## config.mk

```make
export PLATFORM = ihp-sg13g2
export DESIGN_NAME = lsu_req_ctrl
export DESIGN_NICKNAME = d
export VERILOG_FILES = /design/src/rtl/lsu_req_ctrl.sv
export SDC_FILE = /design/constraint.sdc
export NUM_CORES = 1
export LEC_CHECK = 0
export BUFFER_PORTS_ARGS = -buffer_cell sg13g2_buf_2
export CORE_MARGIN = 22
export CORE_UTILIZATION = 43
export CTS_BUF_LIST = sg13g2_buf_16
export DETAILED_ROUTE_END_ITERATION = 10
export PLACE_DENSITY = 0.69
export SYNTH_ARGS = -nofsm -noshare
export SYNTH_HDL_FRONTEND = slang
export SYNTH_SLANG_ARGS = --single-unit
export TNS_END_PERCENT = 30
```

## constraint.sdc

```tcl
create_clock -name clock -period 5.14 [get_ports clock]
set_clock_uncertainty 0.2 [all_clocks]
set_input_delay 0.514 -clock clock [delete_from_list [all_inputs] [get_ports clock]]
set_output_delay 0.514 -clock clock [all_outputs]
set_load 0.05 [all_outputs]
```

## src/rtl/lsu_req_ctrl.sv

```systemverilog
// Load/store request controller between EXU and the data SRAM port.
// One op in flight: decode on accept, drive an aligned SRAM request, extract load data, return to WBU.
module lsu_req_ctrl #(
   parameter int unsigned TIMEOUT = 255
) (
   input  logic        clock,
   input  logic        reset,
   input  logic        in_valid,
   output logic        in_ready,
   input  logic        in_is_load,
   input  logic        in_is_store,
   input  logic [2:0]  in_funct3,
   input  logic [31:0] in_addr,
   input  logic [31:0] in_wdata,
   input  logic [4:0]  in_rd,
   output logic        mem_req_valid,
   input  logic        mem_req_ready,
   output logic [31:0] mem_addr,
   output logic        mem_wen,
   output logic [3:0]  mem_wmask,
   output logic [31:0] mem_wdata,
   input  logic        mem_resp_valid,
   input  logic [31:0] mem_rdata,
   output logic        out_valid,
   input  logic        out_ready,
   output logic [31:0] out_data,
   output logic [4:0]  out_rd,
   output logic [1:0]  out_err
);

   typedef enum logic [1:0] {IDLE, REQ, WAIT, RESP} state_t;

   localparam logic [1:0] ERR_OK  = 2'b00;
   localparam logic [1:0] ERR_MIS = 2'b01;
   localparam logic [1:0] ERR_TMO = 2'b10;
   localparam logic [1:0] ERR_ILL = 2'b11;

   state_t      state, state_nxt;
   logic        ld_q, st_q;
   logic [2:0]  f3_q;
   logic [31:0] addr_q, wdata_q;
   logic [4:0]  rd_q;
   logic [15:0] cnt_q;
   logic [31:0] data_q;
   logic [1:0]  err_q;

   // incoming op decode
   logic       in_mem, in_legal, in_misal;
   logic [1:0] in_err;

   always_comb begin
      in_mem   = in_is_load | in_is_store;
      in_legal = 1'b0;
      if (in_is_load && !in_is_store)
         in_legal = (in_funct3 == 3'b000) || (in_funct3 == 3'b001) || (in_funct3 == 3'b010) ||
                    (in_funct3 == 3'b100) || (in_funct3 == 3'b101);
      else if (in_is_store && !in_is_load)
         in_legal = !in_funct3[2] && (in_funct3[1:0] != 2'b11);
      in_misal = ((in_funct3[1:0] == 2'b01) && in_addr[0]) ||
                 ((in_funct3[1:0] == 2'b10) && (in_addr[1:0] != 2'b00));
      if (!in_mem)        in_err = ERR_OK;
      else if (!in_legal) in_err = ERR_ILL;
      else if (in_misal)  in_err = ERR_MIS;
      else                in_err = ERR_OK;
   end

   logic [1:0]  off;
   logic [31:0] sh, ld_data;
   logic [16:0] cnt_inc;
   logic        tmo;

   assign off     = addr_q[1:0];
   assign sh      = mem_rdata >> {off, 3'b000};
   assign cnt_inc = {1'b0, cnt_q} + 17'd1;
   // the cycle whose increment would make the count reach TIMEOUT is the last WAIT cycle
   assign tmo     = cnt_inc >= 17'(TIMEOUT);

   always_comb begin
      unique case (f3_q)
         3'b000:  ld_data = {{24{sh[7]}}, sh[7:0]};
         3'b100:  ld_data = {24'b0, sh[7:0]};
         3'b001:  ld_data = {{16{sh[15]}}, sh[15:0]};
         3'b101:  ld_data = {16'b0, sh[15:0]};
         default: ld_data = mem_rdata;
      endcase
   end

   always_comb begin
      mem_wmask = 4'b0000;
      mem_wdata = 32'b0;
      if (st_q) begin
         unique case (f3_q[1:0])
            2'b00: begin
               mem_wmask = 4'b0001 << off;
               mem_wdata = {24'b0, wdata_q[7:0]} << {off, 3'b000};
            end
            2'b01: begin
               mem_wmask = 4'b0011 << off;
               mem_wdata = {16'b0, wdata_q[15:0]} << {off, 3'b000};
            end
            default: begin
               mem_wmask = 4'b1111;
               mem_wdata = wdata_q;
            end
         endcase
      end
   end

   assign mem_addr = {addr_q[31:2], 2'b00};
   assign mem_wen  = st_q;
   assign out_data = data_q;
   assign out_rd   = rd_q;
   assign out_err  = err_q;

   always_ff @(posedge clock or posedge reset) begin
      if (reset) state <= IDLE;
      else       state <= state_nxt;
   end

   always_comb begin
      state_nxt     = state;
      in_ready      = 1'b0;
      mem_req_valid = 1'b0;
      out_valid     = 1'b0;
      unique case (state)
         IDLE: begin
            in_ready = 1'b1;
            if (in_valid)
               state_nxt = (in_mem && in_err == ERR_OK) ? REQ : RESP;
         end
         REQ: begin
            mem_req_valid = 1'b1;
            if (mem_req_ready) state_nxt = WAIT;
         end
         WAIT: begin
            if (mem_resp_valid || tmo) state_nxt = RESP;
         end
         RESP: begin
            out_valid = 1'b1;
            if (out_ready) state_nxt = IDLE;
         end
      endcase
   end

   always_ff @(posedge clock or posedge reset) begin
      if (reset) begin
         ld_q    <= 1'b0;
         st_q    <= 1'b0;
         f3_q    <= 3'b0;
         addr_q  <= 32'b0;
         wdata_q <= 32'b0;
         rd_q    <= 5'b0;
         cnt_q   <= 16'b0;
         data_q  <= 32'b0;
         err_q   <= ERR_OK;
      end else begin
         unique case (state)
            IDLE: if (in_valid) begin
               ld_q    <= in_is_load;
               st_q    <= in_is_store;
               f3_q    <= in_funct3;
               addr_q  <= in_addr;
               wdata_q <= in_wdata;
               rd_q    <= in_rd;
               cnt_q   <= 16'b0;
               err_q   <= in_err;
               data_q  <= in_mem ? 32'b0 : in_addr;
            end
            REQ: if (mem_req_ready) cnt_q <= 16'b0;
            WAIT: begin
               cnt_q <= cnt_inc[15:0];
               if (mem_resp_valid) begin
                  data_q <= ld_q ? ld_data : 32'b0;
                  err_q  <= ERR_OK;
               end else if (tmo) begin
                  data_q <= 32'b0;
                  err_q  <= ERR_TMO;
               end
            end
            RESP: ;
         endcase
      end
   end

endmodule

```

Word level (Yosys, flattened, before mapping)
Cells that the tools add are included.
- equality and inequality tests: 19
- $lt $le $gt $ge: 1
- mux-type cells: 32
- bitwise logic cells: 1
- shifts and indexed selects: 5
- add/subtract/negate cells: 1
- reduce and logical (&&, ||, !) cells: 27
- operators by type and width (cell ; number):
    $mux W32 ; 6
    $pmux W32 S2 ; 2
    $pmux W32 S4 ; 1
    $pmux W16 S3 ; 1
    $mux W16 ; 2
    $shl A16 B5 Y32 ; 1
    $shl A8 B5 Y32 ; 1
    $shr A32 B5 Y16 ; 1
    $mux W2 ; 10
    $add A16 B1 Y17 const B ; 1
    $ge A17 B8 Y1 const B ; 1
    $eq A3 B3 Y1 const B ; 4
    $ne A2 B2 Y1 const B ; 5
    $pmux W2 S4 ; 1
    $pmux W4 S2 ; 1
    $eq A2 B1 Y1 const B ; 3
    $eq A2 B2 Y1 const B ; 3
    $eq A3 B1 Y1 const B ; 2
    $logic_and A1 B1 Y1 ; 6
    $logic_not A2 Y1 ; 3
    $logic_not A3 Y1 ; 2
    $logic_or A1 B1 Y1 ; 6
    $mux W1 ; 6
    $reduce_and A3 Y1 ; 2
    12 further kinds ; 15
- bits in registers: 126
- input port bits: 112
- output and inout bits: 111

Depth between registers and ports, before layout
Gate-level depths: netlist of the first run.
- depth in word-level cells: 13
- gate-level depth with buffers: 9

Least setup slack after synthesis of the first run
Ideal clock, no wire load.
- path kind: register to output
- start: register f3_q[0]
- end: output port mem_wdata[16]
- setup slack: 3231 ps
- arrival time: 1195 ps
- cell stages (with the launch flop): 10
- data required time: 4426 ps
- cells stage by stage: dfrbpq_1 > buf_4 > nor2b_1 > buf_2 > and3_1 > buf_2 > buf_4 > a22oi_1 > o21ai_1 > and2_1
- cells in the longest elaborated chain, start to end: 3
- elaborated cells between the ends (all ways): 4
- those cells by class: eq/ne (1); mux (2); reduce/logical (1)
- ends and longest elaborated chain (item ; RTL line ; text):
    start, declared ; 40 ; logic [2:0] f3_q;
    start signal, assigned ; 161 ; f3_q <= in_funct3;
    $eq A2 B1 Y1 / $logic_not A2 Y1 (equally long branches) ; 92 ; unique case (f3_q[1:0])
    $pmux W32 S2 (*) ; 92 ;
    $mux W32 (*) ; 91 ; if (st_q) begin
    end, declared ; 21 ; output logic [31:0] mem_wdata,
Mark *: on every way between the ends. The rest lies on a longest branch, timed or not.

Worst setup path in the final report of the first run
- start: register addr_q[1]
- end: output port mem_wdata[0]
- cells in the longest elaborated chain, start to end: 3
- elaborated cells between the ends (all ways): 4
- those cells by class: shift (2); mux (2)
- ends and longest elaborated chain (item ; RTL line ; text):
    start, declared ; 41 ; logic [31:0] addr_q, wdata_q;
    start signal, assigned ; 162 ; addr_q <= in_addr;
    $shl A16 B5 Y32 / $shl A8 B5 Y32 (equally long branches) ; 99, 95 ;
    $pmux W32 S2 (*) ; 92 ;
    $mux W32 (*) ; 91 ;
Marked as above.

==> key figures, run 1 <==
Timing
  • Max Freq: 406.5 MHz
  • Fin Setup TNS: 0 ps
  • Worst-Margin Slew: 465.7 ps
  • RSZ-0062 raised after global routing: no
  • Min cycle time layout: about 2500 ps
  • Final hold slack: between 80 and 90 ps
  • Max Slew Vio Count: 0
  • Max-fanout violation count: 1
  • # setup viols final: 0
  • Final Hold Viols: 0
  • Final worst setup slack: 2680 ps
  • Final worst path period share: a little under half
  • Worst slew margin: 81.43%

CTS
  • Root buf cell: buf_16
  • Worst-Skew Late Latency: 290 ps
  • # H-tree levels: 5
  • CTS tree: built
  • Post_cts resized: 0
  • Postcts setup bufs: 0
  • Clk slew on worst S/H paths: about 20 ps
  • Clock Path Buffers: 3
  • # hold bufs at CTS: 0
  • TritonCTS buffer count: 49
  • Num Clock Sinks: 126

Yosys
  • Synth warn: 1
  • Average size of a mapped cell: between 15 and 20 µm²
  • Mux cell area share after synthesis: 14.26%
  • Yosys top cell by area: dfrbpq_1
  • Post-synth cell types: 34
  • Synth area leaders: dfrbpq_1, mux2_1, o21ai_1, a22oi_1, buf_1
  • Post-Synthesis Cells: 699
  • Compound-Gate Fraction of Synth Area: 14.20%
  • Netlist Area Pre-Place: roughly 12000 µm²
  • Post-synthesis simple-gate area fraction: 13.83%
  • Seq/Total Area, Yosys: 49.96%
  • Largest family of logic cells by synthesized area: multiplexers
  • Xor/xnor share of the synthesized area: less than 1%
  • Yosys reg bits: between 100 and 150
  • Top-area cell type share of the netlist area: roughly 50%

Route
  • WL final: 32.00 mm
  • Vias per cell: 6.255
  • Starting DRC count in detailed routing: 395
  • DRC Markers: 0
  • Total number of vias: about 6000
  • Antenna Nets Post-Route: 0
  • DRT Pass-1 Iters: 4
  • WL/cell: between 30 and 40 µm

Global route
  • Number of global-route vias before repair: 6283
  • GRT Total Usage: 9.173%
  • First-pass GRT wire length: 46.40 mm
  • Largest net degree at the start of global routing: 17
  • Antenna violations before repair: 0
  • GRT overflow: 0

Layout
  • Synth-to-Final Area Change: 32.96%
  • Fin nets: 1076
  • Most frequent cells in the layout: buf_2, dfrbpq_1, mux2_1
  • Antenna Cells: 0
  • Commonest non-fill, non-tap cell in the layout: buf_2
  • Layout Cells excl Fill: between 900 and 1000
  • Share of cells above drive strength 1: between 20% and 30%

Placement
  • Global placement routability congestion: 0.5989
  • Setup WS pre-CTS: approximately 2600 ps
  • Placed cell count: a little over 900
  • Number of port buffers: 220
  • DP HPWL: 25.76 mm

Die
  • I/O pins: 223
  • Starting Density: 43.85%
  • Die width: 213.5 µm
  • Die Ht: 213.5 µm
  • Site Rows: 44
  • Area of the die: 45590 µm²
  • CORE AREA: 28180 µm²
  • Well tap count: 0

Run status
  • Failing checks: fanout limit
  • Status: complete, but fails checks

Critical path
  • Kind of critical path: reg -> out
  • R2R depth: 9
  • Max stage delay on crit path: slightly above 400 ps
  • Critical Path Sink: mem_wdata[0]
  • Worst reg2reg endpoint: out_data[18]$_DFFE_PP0P_
  • Reg2Reg Launch Point: state[1]$_DFFE_PP0P_
  • CP cell instances: inv_1 > a21oi_1 > nor2b_1 > buf_1 > and2_1 > buf_2
  • CP Capture Type: output port
  • Data required time of the worst path: around 4400 ps
  • CP Data Arrival Time: 1750 ps
  • Reg2reg setup slack: 2890 ps
  • Critical-path maximum fanout: 8
  • Worst setup startpoint: addr_q[1]$_DFFE_PP0P_
  • Worst Setup Start Kind: flop
  • Slowest CP cell: a21oi_1

Power
  • Lkg Pwr: just under 900 nW
  • Power Dens Cells: 367.5 nW/µm²
  • Worst IR Drop VDD: between 7 and 8 mV
  • Total power: 0.006038 W

Worst hold path
  • Min-delay worst type: reg -> reg

Flow run
  • Max Cap Viol: 0
per-layer routing:
metal / global-route usage [%] / wire length (µm)
Metal2: 21.49 / 15460
Metal3: 15.78 / 15760
Metal4: 0.01966 / 773
Metal5: 0 / 0
power breakdown:
part	internal, W	switching [W]
sequential	0.00192	0.000193
combinational	0.000751	0.00134
clock	0.00138	0.000448
critical path, delay by kind of cell, from the launching register on:
kind | cells | cell delay (ps)
AND/OR/NAND/NOR | 2 | 320
AO/OA/AOI/OAI | 1 | 410
buffers and inverters | 3 | 470
flip-flops | 1 | 270
sequential cells by signal, indices dropped and copies added, names as in the netlist, 2 cells and up:
register / flops
out_rd: 5
cnt_q: 16
addr_q: 32
out_err: 2
state: 2
f3_q: 3
out_data: 32
wdata_q: 32
synth_stat cells:
| cell type | count |
|---|---|
| a22oi_1 | 50 |
| nor4_1 | 5 |
| nor3_2 | 1 |
| nor2b_1 | 25 |
| a221oi_1 | 26 |
| nand3b_1 | 9 |
| buf_1 | 63 |
| nand3_1 | 15 |
| or2_1 | 3 |
| a21oi_1 | 23 |
| mux2_1 | 95 |
| nor2_2 | 1 |
| buf_4 | 7 |
| o21ai_1 | 62 |
| or4_1 | 1 |
| buf_2 | 16 |
| and3_1 | 2 |
| inv_1 | 26 |
| dfrbpq_1 | 126 |
| and4_1 | 2 |
| tielo | 1 |
| mux4_1 | 1 |
| a21o_1 | 5 |
| nand2_1 | 53 |
| nor2_1 | 22 |
| nor4_2 | 1 |
| nand2b_1 | 17 |
| nor2b_2 | 1 |
| nor3_1 | 6 |
| and2_1 | 22 |
| buf_8 | 2 |
| nand4_1 | 5 |
| or3_1 | 1 |
| xor2_1 | 4 |
how the worst min path moves through the flow:
stage	from	to	slack, ps	cells past startpoint
6_report	out_err[1]$_DFFE_PP0P_	out_err[1]$_DFFE_PP0P_	90	2
5_1_grt	out_err[1]$_DFFE_PP0P_	out_err[1]$_DFFE_PP0P_	110	2
4_1_cts	out_err[1]$_DFFE_PP0P_	out_err[1]$_DFFE_PP0P_	90	2
3_5_place_dp	out_err[1]$_DFFE_PP0P_	out_err[1]$_DFFE_PP0P_	80	2
3_3_place_gp	out_err[1]$_DFFE_PP0P_	out_err[1]$_DFFE_PP0P_	80	2
2_1_floorplan	cnt_q[9]$_DFFE_PP0P_	cnt_q[9]$_DFFE_PP0P_	70	2
logic make-up (layout without fill, tap and decap cells):
| logic type | after synthesis | count (layout) |
|---|---|---|
| other | 1 | 2 |
| AOI/OAI and AO/OA | 166 | 166 |
| muxes | 96 | 96 |
| buffers and inverters | 114 | 378 |
| and+or+nand+nor | 192 | 192 |
| xor gates and xnor gates | 4 | 4 |
| DFF | 126 | 126 |
cell type report:
| class | count | area (µm²) |
|---|---|---|
| clock inverter | 2 | 10.89 |
| inverter | 26 | 141.5 |
| tie | 2 | 14.52 |
| clock buffer | 49 | 2223 |
| timing repair buffer | 301 | 2584 |
| fill | 1456 | 11750 |
| sequential | 126 | 6173 |
| multi-input combinational | 458 | 5285 |
through the flow:
stage               area, µm²  util, %
detailed placement      14200    50.38
CTS                     16430    58.31
floorplan               12370        -
global placement        14200    50.38
finish                  16430    58.31
global route            16430    58.31
(Power assumes the default switching activity.)
==> run 2: changes to the inputs <==
- ABC_AREA: not set -> 1
- PLACE_DENSITY: 0.69 -> 0.71
- clock period: 5.14 -> 2.1 ns (I/O delays scaled with it)
==> run 2 against run 1 <==
Count of clock-buffer cells in the layout stayed put. Register-to-register slack got worse by 2800 ps. Synthesized cell count rose by 13%. Wire length up 6.0%. Global-route usage rose by 0.67 points. The run still ends with fanout limit unresolved. Total power is 150% higher. Non-clock buffer count increased by 91. Critical endpoint is now out_data[12]$_DFFE_PP0P_. Hold slack worse by 70 ps. Highest routed layer unchanged.
==> key figures, run 2 <==
Run status
  • Status: complete, but fails checks
  • Failing checks: fanout limit

Die
  • Well tap count: 0 (unchanged)
  • Die width: 213.5 µm (about the same)
  • I/O pins: 223 (unchanged)
  • Starting Density: 43.94% (+0.086 points)
  • Site Rows: 44 (unchanged)
  • CORE AREA: 28100 µm² (-0.28%)
  • Area of the die: 45560 µm² (about the same)
  • Die Ht: 213.5 µm (about the same)

Layout
  • Number of fill cells: 1363 (-6.4%)
  • Synth-to-Final Area Change: 44.47%
  • Most frequent cells in the layout: buf_2, nand2_1, dfrbpq_1
  • Layout Cells excl Fill: 1155 (+20%)
  • Commonest non-fill, non-tap cell in the layout: buf_2
  • Fin nets: 1267 (+18%)
  • Antenna Cells: 0 (unchanged)
  • Share of cells above drive strength 1: 25.45% (-2.9 points)
  • Design area: 17840 µm² (+8.6%)

Yosys
  • Netlist Area Pre-Place: 12350 µm² (about the same)
  • Average size of a mapped cell: 15.59 µm² (-12%)
  • Top-area cell type share of the netlist area: 50.00% (about the same)
  • Synth warn: 1 (unchanged)
  • Ys flop type: dfrbpq_1
  • Top cells by count, synth: nand2_1, dfrbpq_1, o21ai_1
  • Yosys reg bits: 126 (unchanged)
  • Post-synth cell types: 26 (-24%)
  • Yosys top cell by area: dfrbpq_1
  • Post-Synthesis Cells: 792 (+13%)
  • Count leader, synth: nand2_1
  • Synth area leaders: dfrbpq_1, nand2_1, mux2_1, o21ai_1, a21oi_1
  • Seq/Total Area, Yosys: 50.00% (about the same)

Critical path
  • Reg2Reg Launch Point: cnt_q[0]$_DFFE_PP0P_
  • Worst Setup Start Kind: flop
  • Worst setup startpoint: cnt_q[0]$_DFFE_PP0P_
  • Critical-path maximum fanout: 8 (unchanged)
  • Max stage delay on crit path: 220 ps (-190 ps)
  • CP Capture Type: flop
  • CP cell instances: nand2_1 > inv_2 > nand4_1 > nor3_2 > xnor2_1 > nand4_1 > nand2_2 > buf_8 > buf_1 > nand2_1 > o21ai_1
  • R2R depth: 11 (+2)
  • Slowest CP cell: dfrbpq_1
  • Data required time of the worst path: 2060 ps (-2370 ps)
  • WP depth: 11 (+5)
  • Critical path buffers and inverters: 3 (unchanged)
  • CP Data Arrival Time: 1920 ps (+170 ps)
  • Kind of critical path: reg -> reg
  • Delay-heaviest family, CP: simple AND/OR/NAND/NOR gates

Global route
  • First-pass GRT wire length: 50.45 mm (+8.7%)
  • Number of global-route vias before repair: 6961 (+11%)
  • GRT Total Usage: 9.847% (+0.67 points)
  • Largest net degree at the start of global routing: 17 (unchanged)
  • GRT overflow: 0 (unchanged)
  • Antenna violations before repair: 0 (unchanged)

Timing
  • Min cycle time layout: 1964 ps
  • Max Slew Vio Count: 0 (unchanged)
  • RSZ-0062 raised after global routing: no
  • Max-fanout violation count: 1 (unchanged)
  • Max Freq: 509.1 MHz
  • Final hold slack: 18.34 ps (-69.85 ps)
  • # setup viols final: 0 (unchanged)
  • Worst slew margin: 85.48% (+4.1 points)
  • Fin Setup TNS: 0 ps (unchanged)
  • Final worst path period share: slightly above 90%
  • Worst-Margin Slew: 364.1 ps (-101.6 ps)
  • Final Hold Viols: 0 (unchanged)

CTS
  • Root buf cell: buf_16
  • Postcts setup bufs: 0 (unchanged)
  • CTS tree: built
  • TritonCTS buffer count: 49 (unchanged)
  • Clk slew on worst S/H paths: 20 ps (about the same)
  • Worst-Skew Late Latency: 290 ps (about the same)
  • Clock Path Buffers: 3 (unchanged)
  • # H-tree levels: 5 (unchanged)
  • Num Clock Sinks: 126 (unchanged)

Route
  • Total number of vias: 6791 (+13%)
  • DRC Markers: 0 (unchanged)
  • Starting DRC count in detailed routing: 309 (-22%)
  • WL/cell: 29.37 µm (-11%)
  • Vias per cell: 5.880 (-6.0%)
  • DRT Pass-1 Iters: 4 (unchanged)
  • WL final: 33.93 mm (+6.0%)
  • Antenna Nets Post-Route: 0 (unchanged)

Worst hold path
  • HP Start: mem_req_ready
  • WHS Path Cells: 5 (+3)
  • Min-delay worst type: in -> reg

Power
  • Sw Ratio: 34.83% (+2.0 points)
  • Net Sw Power: 0.005195 W (+160%)
  • Clk pwr share: 30.1% (-0.2 points)
  • Total power: 0.01491 W (+150%)
  • Lkg Pwr: 810.9 nW (-7.5%)
  • Power Dens Cells: 836.1 nW/µm² (+130%)
  • Part of the power in registers: 33.8% (-1.2 points)
  • Worst IR Drop VDD: 7.541 mV (+5.7%)
  • Gate power share: 36.2% (+1.5 points)
  • Internal Power: 0.009718 W (+140%)

Placement
  • Placed cell count: 1029 (+13%)
  • Number of port buffers: 220 (unchanged)
  • DP HPWL: 25.86 mm (+0.40%)
  • Area post-placement: 14370 µm² (+1.2%)
  • Global placement routability congestion: 0.5980 (-0.15%)

Flow run
  • Max Cap Viol: 0 (unchanged)
[run 2: cell count changes in the layout (fill, tap and decap cells not counted), sizes merged, moves of 18 or more]
cell | before | now
nand2 | 53 | 138
and2 | 22 | 0
inv | 28 | 63
nor2 | 23 | 67
dlygate4sd3 | 0 | 75
nor2b | 26 | 8
o21ai | 62 | 82
mux2 | 95 | 53
a21oi | 23 | 63
[run 2: cells by family (layout without fill, tap and decap cells)]
logic type                Yosys count  in the layout  share of synthesized area, %
xor gates and xnor gates            4              4                        0.4703
DFF                               126            126                         50.00
other                               1              2                       0.05879
muxes                              53             53                         7.789
AOI/OAI and AO/OA                 202            202                         16.07
buffers and inverters             142            504                         8.936
and+or+nand+nor                   264            264                         16.68
[run 2: path summary, 6_finish.rpt]
check                                           end  slack (ps)
min reg2reg                 out_data[4]$_DFFE_PP0P_          90
max                        out_data[12]$_DFFE_PP0P_         140
min in group asynchronous     out_rd[2]$_DFFE_PP0P_          30
min                            state[1]$_DFFE_PP0P_          20
max in group asynchronous     addr_q[8]$_DFFE_PP0P_        1100
max reg2reg                out_data[12]$_DFFE_PP0P_         140
[run 2: layout make-up]
| class | count | area [µm²] | share of cell area, % |
|---|---|---|---|
| Sequential cell | 126 | 6173 | 34.60 |
| Multi-Input combinational cell | 523 | 5075 | 28.45 |
| Timing Repair Buffer | 392 | 4004 | 22.45 |
| Clock buffer | 49 | 2223 | 12.46 |
| Inverter | 61 | 337.5 | 1.892 |
| Tie cell | 2 | 14.52 | 0.08138 |
| Clock inverter | 2 | 10.89 | 0.06103 |
[run 2: worst register-to-register path, delay by kind of cell, from the launching register on]
kind / cells / stage delay, ps
flip-flops: 1 / 220
AO/OA/AOI/OAI: 1 / 50
buffers and inverters: 3 / 300
AND/OR/NAND/NOR: 6 / 940
XOR/XNOR: 1 / 150
[run 2: power by group through the flow]
stage	logic, W	clock network [W]	registers [W]
4_1_cts	0.00538	0.00449	0.00504
3_3_place_gp	0.00523	0	0.00503
5_1_grt	0.00578	0.00463	0.00512
2_1_floorplan	0.00345	0	0.00543
6_report	0.00539	0.00448	0.00503
3_5_place_dp	0.00527	0	0.00504
[run 2: layer usage]
layer   vias to the layer above  GRT usage, %  routed length [µm]
Metal1                     3485             -                   -
Metal2                     3119         24.52               17410
Metal3                      187         15.78               15280
Metal4                        0       0.06882                1236
Metal5                        -             0                   0
[run 2: repair_timing]
action / CTS / global route
pin swaps: 0 / 1
hold buffers: 75 / 0
hold endpoints to repair: 106 / 0
resized for setup: 1 / 2
endpoints found under the setup margin: 6 / 14
[run 2: through the flow]
| step | worst slack [ps] | utilization, % |
|---|---|---|
| after floorplan | 48.66 | - |
| after global placement | 254.3 | 51.13 |
| after detailed placement | 199.7 | 51.13 |
| after CTS | 38.59 | 63.45 |
| after global routing | 6.963 | 63.47 |
| final | 135.7 | 63.47 |
==> run 3: changes to the inputs <==
- PLACE_DENSITY: 0.71 -> 0.8
==> run 3 against run 2 <==
The run still ends with fanout limit unresolved. Critical path depth shrank 1. Global-route usage grew 0.39 points. First-iteration DRC count grew 36%. Via count up 1.3%. Hold slack gained 9.2 ps. Sequential power hardly changed. Wire length rose by 4.5%. Worst setup slack lost 26 ps. Die area did not move. Critical path type unchanged.
==> key figures, run 3 (synthesis results as in run 2) <==
Power
  • Total power: 0.01496 W (+0.34%)
  • Power Dens Cells: 840.6 nW/µm² (+0.54%)
  • Lkg Pwr: 821.7 nW (+1.3%)
  • Worst IR Drop VDD: 12.78 mV (+69%)

Layout
  • Number of fill cells: 1333 (-2.2%)
  • Antenna Cells: 0 (unchanged)
  • Commonest non-fill, non-tap cell in the layout: buf_2
  • Most frequent cells in the layout: buf_2, nand2_1, dfrbpq_1
  • Synth-to-Final Area Change: 44.19%
  • Design area: 17800 µm² (-0.19%)
  • Share of cells above drive strength 1: 25.43% (about the same)
  • Fin nets: 1264 (-0.24%)

Placement
  • Global placement routability congestion: 0.6122 (+2.4%)
  • DP HPWL: 26.34 mm (+1.9%)
  • Area post-placement: 14350 µm² (-0.10%)
  • Number of port buffers: 220 (unchanged)

CTS
  • Postcts setup bufs: 0 (unchanged)
  • TritonCTS buffer count: 49 (unchanged)
  • Root buf cell: buf_16
  • Clk slew on worst S/H paths: 20 ps (about the same)
  • Worst-Skew Late Latency: 280 ps (about the same)
  • Num Clock Sinks: 126 (unchanged)
  • Clock Path Buffers: 3 (unchanged)
  • # H-tree levels: 5 (unchanged)
  • CTS tree: built

Die
  • Area of the die: 45560 µm² (unchanged)
  • CORE AREA: 28100 µm² (unchanged)
  • Starting Density: 43.94% (unchanged)
  • Die Ht: 213.5 µm (unchanged)
  • I/O pins: 223 (unchanged)
  • Site Rows: 44 (unchanged)
  • Well tap count: 0 (unchanged)
  • Die width: 213.5 µm (unchanged)

Timing
  • Max Freq: 502.5 MHz (-1.3%)
  • Worst slew margin: 83.77% (-1.7 points)
  • RSZ-0062 raised after global routing: yes
  • Max Slew Vio Count: 0 (unchanged)
  • Min cycle time layout: 1990 ps (+25.66 ps)
  • Final Hold Viols: 0 (unchanged)
  • Final worst path period share: 94.76% (+1.2 points)
  • Worst-Margin Slew: 407.0 ps (+42.88 ps)
  • Max-fanout violation count: 1 (unchanged)
  • # setup viols final: 0 (unchanged)

Route
  • DRC Markers: 0 (unchanged)
  • Vias per cell: 5.971 (+1.6%)
  • WL/cell: 30.76 µm (+4.7%)
  • DRT Pass-1 Iters: 4 (unchanged)
  • Total number of vias: 6879 (+1.3%)
  • WL final: 35.44 mm (+4.5%)
  • Starting DRC count in detailed routing: 421 (+36%)
  • Antenna Nets Post-Route: 0 (unchanged)

Run status
  • Status: complete, but fails checks
  • Failing checks: fanout limit

Critical path
  • R2R depth: 10 (-1)
  • Reg2Reg Launch Point: addr_q[0]$_DFFE_PP0P_
  • Worst Setup Start Kind: flop
  • CP Capture Type: flop
  • Data required time of the worst path: 2040 ps (-20 ps)
  • Kind of critical path: reg -> reg
  • Worst reg2reg endpoint: out_data[25]$_DFFE_PP0P_
  • Reg2reg setup slack: 110 ps (-30 ps)
  • CP Data Arrival Time: 1930 ps (about the same)
  • Critical-path maximum fanout: 8 (unchanged)

Global route
  • GRT Total Usage: 10.24% (+0.39 points)
  • GRT overflow: 0 (unchanged)
  • Largest net degree at the start of global routing: 17 (unchanged)
  • Number of global-route vias before repair: 6858 (-1.5%)
  • First-pass GRT wire length: 52.04 mm (+3.2%)
  • Antenna violations before repair: 0 (unchanged)

Worst hold path
  • Worst Hold End: state[1]$_DFFE_PP0P_
  • WHS Path Cells: 5 (unchanged)
  • HP Start: mem_req_ready
  • Min-delay worst type: in -> reg

Flow run
  • Max Cap Viol: 0 (unchanged)
-- run 3: final cells by class --
class                   count  area, µm²  share of cell area [%]
clock buffers              49       2223                   12.48
repair buffers            389       3974                   22.32
inverters                  61      337.5                   1.896
tie cells                   2      14.52                 0.08153
clock inverters             2      10.89                 0.06115
flip-flops and latches    126       6173                   34.67
multi-input cells         523       5071                   28.49
-- run 3: where the power goes --
group / switching [W] / internal [W] / total, W
Clock: 0.00111 / 0.00337 / 0.00449
Combinational: 0.00371 / 0.00171 / 0.00542
Sequential: 0.000426 / 0.00463 / 0.00506
Total: 0.00525 / 0.00972 / 0.0150
-- run 3: per-stage QoR --
| stage | setup WS, ps | cells | hold WS (ps) | TNS [ps] | util, % |
|---|---|---|---|---|---|
| finish | 110.0 | 1152 | 27.53 | 0 | 63.35 |
| global placement | 246.9 | 1027 | 78.80 | 0 | 51.08 |
| floorplan | 48.66 | 793 | 81.74 | 0 | - |
| CTS | 11.63 | 1152 | 11.41 | 0 | 63.34 |
| detailed placement | 149.3 | 1027 | 81.21 | 0 | 51.08 |
| global route | -14.59 | 1152 | 33.20 | -14.59 | 63.35 |
-- run 3: timing repair --
item / 4_1_cts / 5_1_grt
pin swaps: 0 / 0
setup endpoints to repair: 1 / 9
hold endpoints to repair: 105 / 0
hold buffers: 74 / 0
resized for setup: 1 / 1
-- run 3: worst max-delay path by stage --
stage	start	endpoint	slack, ps	depth (start not counted)
4_1_cts	addr_q[0]$_DFFE_PP0P_	mem_wdata[16]	10	8
2_1_floorplan	mem_wen$_DFFE_PP0P_	mem_wdata[0]	50	5
3_3_place_gp	cnt_q[0]$_DFFE_PP0P_	out_data[13]$_DFFE_PP0P_	250	11
6_report	addr_q[0]$_DFFE_PP0P_	out_data[25]$_DFFE_PP0P_	110	10
3_5_place_dp	cnt_q[2]$_DFFE_PP0P_	out_data[11]$_DFFE_PP0P_	150	11
5_1_grt	addr_q[0]$_DFFE_PP0P_	out_data[25]$_DFFE_PP0P_	-10	10
-- run 3: metal layers --
metal   global-route usage, %  part of all wire (%)  up-vias  wire length [µm]
Metal5                      0                     0        -                 0
Metal4                 0.4129                   4.1        0              1470
Metal3                  15.80                    44      225             15580
Metal2                  25.93                    52     3180             18390
Metal1                      -                     -     3474                 -
-- run 3: worst max-delay path: stages, from the launching register on --
cell and delay (ps):
dfrbpq_1 200, inv_1 120, nor2_1 100, buf_1 150, a22oi_1 80, o21ai_1 80
nand4_1 380, buf_1 240, nand3_1 90, a22oi_1 90, o21ai_1 120
